==> src/rtl/gpr_wb_arbiter.sv <==
`default_nettype none
// ============================================================================
// Module  : gpr_wb_arbiter
// Purpose : Shares the single GPR write port between the in-order pipeline
//           write-back stage (A, highest priority, never back-pressured) and
//           a multi-cycle result source (B, valid/ready, buffered in a FIFO).
//           Also provides per-register pending flags for decode and a
//           one-cycle stall request that keeps B from starving.
// Ports   : clk, rst (sync, active-low)
//           a_we_i/a_addr_i/a_data_i      - pipeline write-back request
//           b_valid_i/b_ready_o/b_addr_i/b_data_i - B result handshake
//           rd_write_o/rd_addr_o/write_data_o     - GPR write port
//           q1_addr_i/q2_addr_i -> q1_busy_o/q2_busy_o - decode pending query
//           pipe_stall_o  - registered hold request for the pipeline
//           fifo_count_o  - FIFO occupancy (live or dead entries)
// Revision: 1.0 - initial release
// ============================================================================
module gpr_wb_arbiter #(
  parameter int DEPTH        = 4,
  parameter int STARVE_LIMIT = 8
) (
  input  logic                     clk,
  input  logic                     rst,
  input  logic                     a_we_i,
  input  logic [4:0]               a_addr_i,
  input  logic [31:0]              a_data_i,
  input  logic                     b_valid_i,
  output logic                     b_ready_o,
  input  logic [4:0]               b_addr_i,
  input  logic [31:0]              b_data_i,
  output logic                     rd_write_o,
  output logic [4:0]               rd_addr_o,
  output logic [31:0]              write_data_o,
  input  logic [4:0]               q1_addr_i,
  input  logic [4:0]               q2_addr_i,
  output logic                     q1_busy_o,
  output logic                     q2_busy_o,
  output logic                     pipe_stall_o,
  output logic [$clog2(DEPTH):0]   fifo_count_o
);

  localparam int AW = $clog2(DEPTH);
  localparam int SW = (STARVE_LIMIT > 1) ? $clog2(STARVE_LIMIT) : 1;
  localparam logic [AW:0]   c_depth      = (AW+1)'(DEPTH);
  localparam logic [SW-1:0] c_starve_max = SW'(STARVE_LIMIT - 1);

  // FIFO storage; a cleared live bit marks an entry overwritten by a younger A
  logic [4:0]       r_addr [DEPTH];
  logic [31:0]      r_data [DEPTH];
  logic [DEPTH-1:0] r_live;
  logic [AW-1:0]    r_rd_ptr;
  logic [AW-1:0]    r_wr_ptr;
  logic [AW:0]      r_count;
  logic [SW-1:0]    r_starve_cnt;
  logic             r_stall;

  logic w_not_empty;
  logic w_head_live;
  logic w_a_wins;
  logic w_grant_a;
  logic w_grant_b;
  logic w_pop;
  logic w_ready;
  logic w_push;
  logic w_push_live;
  logic w_q1_match;
  logic w_q2_match;

  assign w_not_empty = (r_count != '0);
  assign w_head_live = w_not_empty && r_live[r_rd_ptr];
  assign w_a_wins    = a_we_i && (a_addr_i != 5'd0);

  // A stall cycle hands the port to a live head even if A (illegally) writes
  assign w_grant_b = rst && w_head_live && (r_stall || !w_a_wins);
  assign w_grant_a = rst && w_a_wins && !(r_stall && w_head_live);

  // Dead heads drain silently; live heads leave only when written
  assign w_pop = rst && w_not_empty && (!r_live[r_rd_ptr] || w_grant_b);

  // Readiness uses registered occupancy only, so a same-cycle pop never
  // opens a slot while the FIFO is full
  assign w_ready     = rst && (r_count < c_depth);
  assign w_push      = w_ready && b_valid_i && (b_addr_i != 5'd0);
  // A same-cycle A write to the same register is younger: enqueue dead
  assign w_push_live = !(w_grant_a && (a_addr_i == b_addr_i));

  assign rd_write_o   = w_grant_a || w_grant_b;
  assign rd_addr_o    = w_grant_b ? r_addr[r_rd_ptr] : (w_grant_a ? a_addr_i : 5'd0);
  assign write_data_o = w_grant_b ? r_data[r_rd_ptr] : (w_grant_a ? a_data_i : 32'd0);
  assign b_ready_o    = w_ready;
  assign fifo_count_o = rst ? r_count : '0;
  assign pipe_stall_o = r_stall;

  // Live bits are only ever set on occupied slots, so no occupancy mask needed
  always_comb begin
    w_q1_match = 1'b0;
    w_q2_match = 1'b0;
    for (int i = 0; i < DEPTH; i++) begin
      if (r_live[i] && (r_addr[i] == q1_addr_i)) w_q1_match = 1'b1;
      if (r_live[i] && (r_addr[i] == q2_addr_i)) w_q2_match = 1'b1;
    end
  end

  assign q1_busy_o = rst && (q1_addr_i != 5'd0) && w_q1_match;
  assign q2_busy_o = rst && (q2_addr_i != 5'd0) && w_q2_match;

  // Payload storage needs no reset: it is only observed through live bits
  always_ff @(posedge clk) begin
    if (w_push) begin
      r_addr[r_wr_ptr] <= b_addr_i;
      r_data[r_wr_ptr] <= b_data_i;
    end
  end

  always_ff @(posedge clk) begin
    if (!rst) begin
      r_live       <= '0;
      r_rd_ptr     <= '0;
      r_wr_ptr     <= '0;
      r_count      <= '0;
      r_starve_cnt <= '0;
      r_stall      <= 1'b0;
    end else begin
      // WAW squash of every queued entry targeting the register A writes
      for (int i = 0; i < DEPTH; i++) begin
        if (w_grant_a && (r_addr[i] == a_addr_i)) r_live[i] <= 1'b0;
      end
      if (w_pop) begin
        r_live[r_rd_ptr] <= 1'b0;
        r_rd_ptr         <= r_rd_ptr + AW'(1);
      end
      // Push slot never aliases the pop slot: full blocks push, empty blocks pop
      if (w_push) begin
        r_live[r_wr_ptr] <= w_push_live;
        r_wr_ptr         <= r_wr_ptr + AW'(1);
      end
      r_count <= r_count + (AW+1)'(w_push) - (AW+1)'(w_pop);

      // Count consecutive losses of a live head; one stall pulse per limit hit
      if (w_grant_a && w_head_live) begin
        if (r_starve_cnt == c_starve_max) begin
          r_starve_cnt <= '0;
          r_stall      <= 1'b1;
        end else begin
          r_starve_cnt <= r_starve_cnt + SW'(1);
          r_stall      <= 1'b0;
        end
      end else begin
        r_starve_cnt <= '0;
        r_stall      <= 1'b0;
      end
    end
  end

endmodule
`default_nettype wire
==> config.mk <==
export PLATFORM = ihp-sg13g2
export DESIGN_NAME = gpr_wb_arbiter
export DESIGN_NICKNAME = d
export VERILOG_FILES = /design/src/rtl/gpr_wb_arbiter.sv
export SDC_FILE = /design/constraint.sdc
export NUM_CORES = 1
export LEC_CHECK = 0
export BUFFER_PORTS_ARGS = -buffer_cell sg13g2_buf_2
export CORE_ASPECT_RATIO = 0.6
export CORE_MARGIN = 20
export CORE_UTILIZATION = 58
export CTS_CLUSTER_SIZE = 5
export DETAILED_ROUTE_END_ITERATION = 8
export PLACE_DENSITY = 0.83
export SLEW_MARGIN = 30
export SYNTH_ARGS = -nofsm -noshare
export SYNTH_HDL_FRONTEND = slang
export SYNTH_SLANG_ARGS = --single-unit
==> constraint.sdc <==
create_clock -name clk -period 1.67 [get_ports clk]
set_input_delay 0.167 -clock clk [delete_from_list [all_inputs] [get_ports clk]]
set_output_delay 0.167 -clock clk [all_outputs]
set_load 0.02 [all_outputs]
==> impl_metrics.csv, run 1 <==
group,metric,value,unit
drt,wl_per_cell,30.4,um
global_route,grt_pass1_wl,49.1,mm
place,io_buffers,132,
worst_setup_path,crit_required,1.50,ns
worst_setup_path,worst-path-max-fanout,8,
flow_run,cap_violations,0,
synth,synthesis.instances,697,
worst_setup_path,critPathMaxStageDelay,0.25,ns
place,gp_congestion,0.533,
floorplanning,die_x,254,um
global_route,antenna_found_initial,0,
power,power_frac_clock,0.310,
drt,dr.pass1.iters,4,
worst_setup_path,path_cells,"mux4_1 -> and3_2 -> nor3_2 -> buf_8 -> buf_8 -> a22oi_1 -> inv_1 -> buf_8",
synth,yosysWarnings,1,
floorplanning,core,26700,sq um
sta,finalSetupViolCount,35,
worst_setup_path,crit_buf_inv,4,
clock_tree,h-tree-depth,5,
power,power.leakage,0.573,uW
hold_path,hp-class,"in -> reg",
drt,wl_metal3,15.0,mm
synth,ys.flop_type,"dfrbpq_1",
sta,drv_fanout,1,
floorplanning,rows,33,
drt,num_vias,6092,
sta,setup_ws,-0.0808,ns
worst_setup_path,crit_top_cell,"buf_8",
synth,syn-cell-area,16000,sq um
power,p_int,10800,uW
power,power.density,658,nW/um^2
finish,final_common_cell,"tiehi",
clock_tree,tritoncts,"done",
finish,fin_util,0.767,
clock_tree,clk_pin_slew,0.03,ns
finish,drive_gt1_frac,0.230,
drt,ant_nets,0,
sta,fin_skew,0.0115,ns
power,p_seq_frac,0.517,
finish,n_antenna_cell,0,
clock_tree,insertion_delay,0.37,ns
global_route,grt_max_degree,17,
clock_tree,ctsRootBufferMaster,"buf_8",
power,power_frac_comb,0.173,
sta,maxSlewHeadroom,0.870,
floorplanning,start_util,0.600,
global_route,first_global_vias,6790,
synth,syn_avg_cell_area,23.0,sq um
drt,drc,0,
sta,worstMarginPinSlew,0.327,ns
synth,yosysSeqAreaShare,0.505,
drt,wl_metal4,384,um
worst_setup_path,cp.arrival,1.58,ns
drt,via_per_inst,5.70,
finish,layout.cells.most_common_list,"tiehi, dfrbpq_1, mux2_1",
floorplanning,pin_count,133,
worst_setup_path,critical_path_class,"reg -> out",
drt,drt-metal2-wl,17.1,mm
worst_setup_path,critPathSlowestCell,"mux4_1",
sta,fin_crit_sh,1.05,
drt,drt_wl_total,32.4,mm
sta,fin_crit,1.75,ns
finish,fin_area,20500,sq um
clock_tree,numCtsBuffers,49,
synth,synth_seq_cells,165,
clock_tree,cts_num_sinks,165,
finish,nNetsFinal,1153,
global_route,overflow,0,
floorplanning,die_h,169,um
drt,drtIter0Drc,301,
sta,maxSlewViolCount,0,
place,dpl.hpwl,23.7,mm
power,ir_drop,10.2,mV
sta,fmax,571,MHz
power,p_sw,2660,uW
global_route,grt_usage,0.0990,
floorplanning,taps,0,
finish,areaGrowthSynthToFinish,27.9,%
synth,ys_types,36,
status,status,"finished with violations",
floorplanning,die_area,42900,sq um
place,placedInstanceArea,18000,sq um
sta,hold_violations,0,
power,swShare,0.198,
sta,rsz0062_at_grt,"true",
worst_setup_path,cpLargestDelayFamily,"buffers and inverters",
clock_tree,cts_buffer_depth,3,
worst_setup_path,startpoint_type,"flip-flop",
worst_setup_path,worstSetupEndpointType,"output port",
status,violations,"max-fanout violations, negative setup slack",
-- logic make-up (layout without fill, tap and decap cells) --
group           after synthesis  after routing  share of synthesized area
xor+xnor                     71             71                     0.0644
buf+inv                     127            334                     0.0783
other cells                   1            165                   0.000453
flops                       165            165                      0.505
simple gates                 82             82                     0.0488
mux                         188            188                      0.260
compound gates               63             63                     0.0426
-- synth_stat cells, drive strengths merged, types with 3 or more instances --
library cell / number / area, sq um
a21o: 4 / 50.8
a21oi: 7 / 79.8
a22oi: 39 / 423
and2: 3 / 27.2
buf: 80 / 998
dfrbpq: 165 / 8080
inv: 47 / 256
mux2: 150 / 2720
mux4: 38 / 1450
nand2: 12 / 90.7
nand2b: 4 / 36.3
nand3: 17 / 154
nand3b: 3 / 38.1
nor2: 13 / 98.0
nor3: 9 / 88.9
nor4: 11 / 131
o21ai: 11 / 99.8
or4: 3 / 43.5
xnor2: 29 / 421
xor2: 42 / 610
-- power groups by stage --
stage	sequential, uW	clock, uW	combinational (uW)
3_3_place_gp	6980	0	2080
4_1_cts	6960	4190	2240
2_1_floorplan	6710	0	1900
3_5_place_dp	6990	0	2120
5_1_grt	7030	4370	2480
6_report	6970	4170	2330
-- routing by layer --
metal,part of all wire,vias to the layer above,track usage
Metal5,0,-,0
Metal4,0.012,0,0.000410
Metal3,0.46,85,0.168
Metal2,0.53,2805,0.235
Metal1,-,3202,-
-- what timing repair did --
action	4_1_cts	5_1_grt
resized for setup	43	29
setup endpoints to repair	38	39
gates cloned	0	0
hold buffers	9	7
hold endpoints to repair	21	12
setup buffers	14	4
pin swaps	4	10
-- flip-flops by register name, indices dropped and copies added (netlist names), named ones only --
name	flops
r_wr_ptr	2
r_starve_cnt	3
r_rd_ptr	2
r_live	4
r_count	3
pipe_stall_o	1
r_addr	20
r_data	128
-- final timing paths --
| kind | depth (start not counted) | slack [ns] | start | to |
|---|---|---|---|---|
| setup / recovery | 8 | -0.08 | r_rd_ptr[1] | write_data_o[19] |
| hold / removal | 2 | 0.01 | b_data_i[1] | r_data[3][1] |
| setup reg to reg | 7 | 0.24 | r_count[2] | r_data[0][21] |
| hold reg to reg | 1 | 0.28 | r_starve_cnt[0] | r_starve_cnt[0] |
-- per-stage QoR --
stage	hold slack (ns)	setup TNS [ns]	std cells	total power, uW	setup WS [ns]
2_1_floorplan	0.257	0	861	8620	0.299
3_3_place_gp	0.272	0	981	9060	0.152
3_5_place_dp	0.276	0	981	9110	0.0468
4_1_cts	0.000105	-0.621	1058	13400	-0.0603
5_1_grt	0.00103	-3.46	1068	13900	-0.143
6_report	0.0142	-1.01	1068	13500	-0.0808
-- worst register-to-register path: stages, from the launching register on --
cell      delay [ns]
dfrbpq_2        0.20
nand3b_1        0.14
a21o_1          0.18
nor2_1          0.10
nand2b_1        0.25
buf_8           0.17
buf_4           0.12
mux2_1          0.15
-- area by class of cell --
class | count | area, sq um
timing repair buffer | 233 | 2700
inverter | 47 | 261
multi-input combinational | 404 | 6690
tie | 165 | 1200
clock inverter | 5 | 27.2
clock buffer | 49 | 1500
fill | 998 | 6230
sequential | 165 | 8100
No activity file was read; power rests on OpenSTA's default activity.
==> run 2: changes to the inputs <==
--- a/config.mk
+++ b/config.mk
@@ -11,6 +11,7 @@
 export CORE_UTILIZATION = 58
 export CTS_CLUSTER_SIZE = 5
 export DETAILED_ROUTE_END_ITERATION = 8
+export MAX_ROUTING_LAYER = Metal4
 export PLACE_DENSITY = 0.83
 export SLEW_MARGIN = 30
 export SYNTH_ARGS = -nofsm -noshare
==> impl_metrics.csv, run 2 (same netlist as run 1, synthesis figures left out) <==
group,metric,value,unit
finish,fin_util,0.771,
worst_setup_path,critPathMaxStageDelay,0.25,ns
sta,hold_violations,0,
floorplanning,start_util,0.600,
finish,top_register,"r_data",
flow_run,cap_violations,0,
worst_setup_path,cpLargestDelayFamily,"buffers and inverters",
drt,num_vias,6212,
power,p_sw,2690,uW
floorplanning,pin_count,133,
sta,fmax,565,MHz
sta,maxSlewHeadroom,0.865,
sta,finalSetupViolCount,31,
global_route,grt_pass1_wl,49.2,mm
finish,fin_area,20600,sq um
worst_setup_path,cp.arrival,1.60,ns
place,place_inst,981,
global_route,overflow,0,
floorplanning,die_area,42900,sq um
worst_setup_path,worstSetupEndpointType,"output port",
power,p_int,10800,uW
finish,n_antenna_cell,0,
drt,wl_metal4,546,um
drt,drt-metal2-wl,17.4,mm
drt,drtIter0Drc,325,
drt,drt_wl_total,33.0,mm
floorplanning,die_h,169,um
finish,nNetsFinal,1154,
sta,setup_ws,-0.0992,ns
power,p_seq_frac,0.516,
worst_setup_path,critical_path_class,"reg -> out",
floorplanning,die_x,254,um
sta,fin_crit_sh,1.06,
status,violations,"max-fanout violations, negative setup slack",
sta,rsz0062_at_grt,"true",
floorplanning,rows,33,
worst_setup_path,crit_required,1.50,ns
place,io_buffers,132,
power,power.density,656,nW/um^2
worst_setup_path,path_cells,"mux4_1 -> and3_2 -> nor3_2 -> buf_8 -> buf_16 -> a22oi_1 -> inv_1 -> buf_8",
finish,areaGrowthSynthToFinish,28.7,%
worst_setup_path,worst-path-max-fanout,8,
place,preCtsSetupSlack,0.0468,ns
place,gp_congestion,0.663,
global_route,antenna_found_initial,0,
clock_tree,tritoncts,"done",
power,power_frac_clock,0.309,
clock_tree,h-tree-depth,5,
worst_setup_path,critPathSlowestCell,"mux4_1",
clock_tree,cts_num_sinks,165,
finish,largestRegisters,"r_data (128), r_addr (20), r_live (4)",
clock_tree,cts_buffer_depth,3,
finish,largest_register_ffs,128,
worst_setup_path,startpoint_type,"flip-flop",
floorplanning,core,26700,sq um
worst_setup_path,crit_top_cell,"buf_8",
power,power_frac_comb,0.175,
finish,drive_gt1_frac,0.229,
floorplanning,taps,0,
place,placedInstanceArea,18000,sq um
drt,wl_per_cell,30.9,um
sta,fin_crit,1.77,ns
drt,dr.pass1.iters,4,
finish,final_common_cell,"tiehi",
power,ir_drop,10.1,mV
power,power.leakage,0.573,uW
place,dpl.hpwl,23.7,mm
drt,drc,0,
hold_path,hp-class,"in -> reg",
worst_setup_path,crit_buf_inv,4,
power,swShare,0.199,
drt,via_per_inst,5.81,
clock_tree,ctsRootBufferMaster,"buf_8",
sta,drv_fanout,1,
global_route,first_global_vias,6819,
global_route,grt_max_degree,17,
finish,layout.cells.most_common_list,"tiehi, dfrbpq_1, mux2_1",
global_route,grt_usage,0.138,
clock_tree,insertion_delay,0.37,ns
drt,ant_nets,0,
clock_tree,clk_pin_slew,0.03,ns
clock_tree,numCtsBuffers,49,
finish,layout.cells.non_filler,1069,
sta,maxSlewViolCount,0,
status,status,"finished with violations",
sta,fin_skew,0.00804,ns
sta,worstMarginPinSlew,0.338,ns
drt,wl_metal3,15.1,mm
[run 2: final timing paths]
check | startpoint | slack [ns] | cells past startpoint | to
worst max-delay path | r_rd_ptr[1] | -0.1 | 8 | write_data_o[20]
worst min-delay path | b_data_i[13] | 0.02 | 2 | r_data[0][13]
worst max register to register | r_count[2] | 0.25 | 7 | r_data[0][21]
worst min register to register | r_starve_cnt[0] | 0.28 | 1 | r_starve_cnt[0]
[run 2: final cells by class]
cell class                 instances  area, sq um
sequential                       165         8100
multi-input combinational        404         6690
fill                             974         6110
timing repair buffer             234         2820
clock buffer                      49         1500
tie                              165         1200
inverter                          47          261
clock inverter                     5         27.2
[run 2: timing repair]
action	CTS	global route
hold buffers	9	6
setup endpoints to repair	38	39
setup buffers	14	5
gates resized for setup	43	34
endpoints found under the hold margin	21	13
pin swaps	4	22
[run 2: worst register-to-register path, delay by kind of cell, from the launching register on]
family	cells	stage delay [ns]
buffers and inverters	2	0.29
DFF	1	0.20
and+or+nand+nor	3	0.49
AOI/OAI and AO/OA	1	0.18
muxes	1	0.15
[run 2: per-stage QoR]
step	TNS, ns	hold slack, ns	power (uW)
after floorplan	0	0.257	8620
after global placement	0	0.272	9060
after detailed placement	0	0.276	9110
after CTS	-0.621	0.000105	13400
after global routing	-3.75	0.000536	13900
final	-0.736	0.0168	13500
[run 2: power groups by stage]
stage	clock network, uW	logic [uW]	registers, uW
finish	4170	2360	6970
global route	4370	2510	7030
CTS	4190	2240	6960
detailed placement	0	2120	6990
global placement	0	2080	6980
floorplan	0	1900	6710
[run 2: per-layer routing]
layer	vias up	track usage	part of all wire
Metal1	3207	-	-
Metal4	0	0.000410	0.017
Metal2	2896	0.236	0.53
Metal3	109	0.167	0.46
Metal5	-	-	0
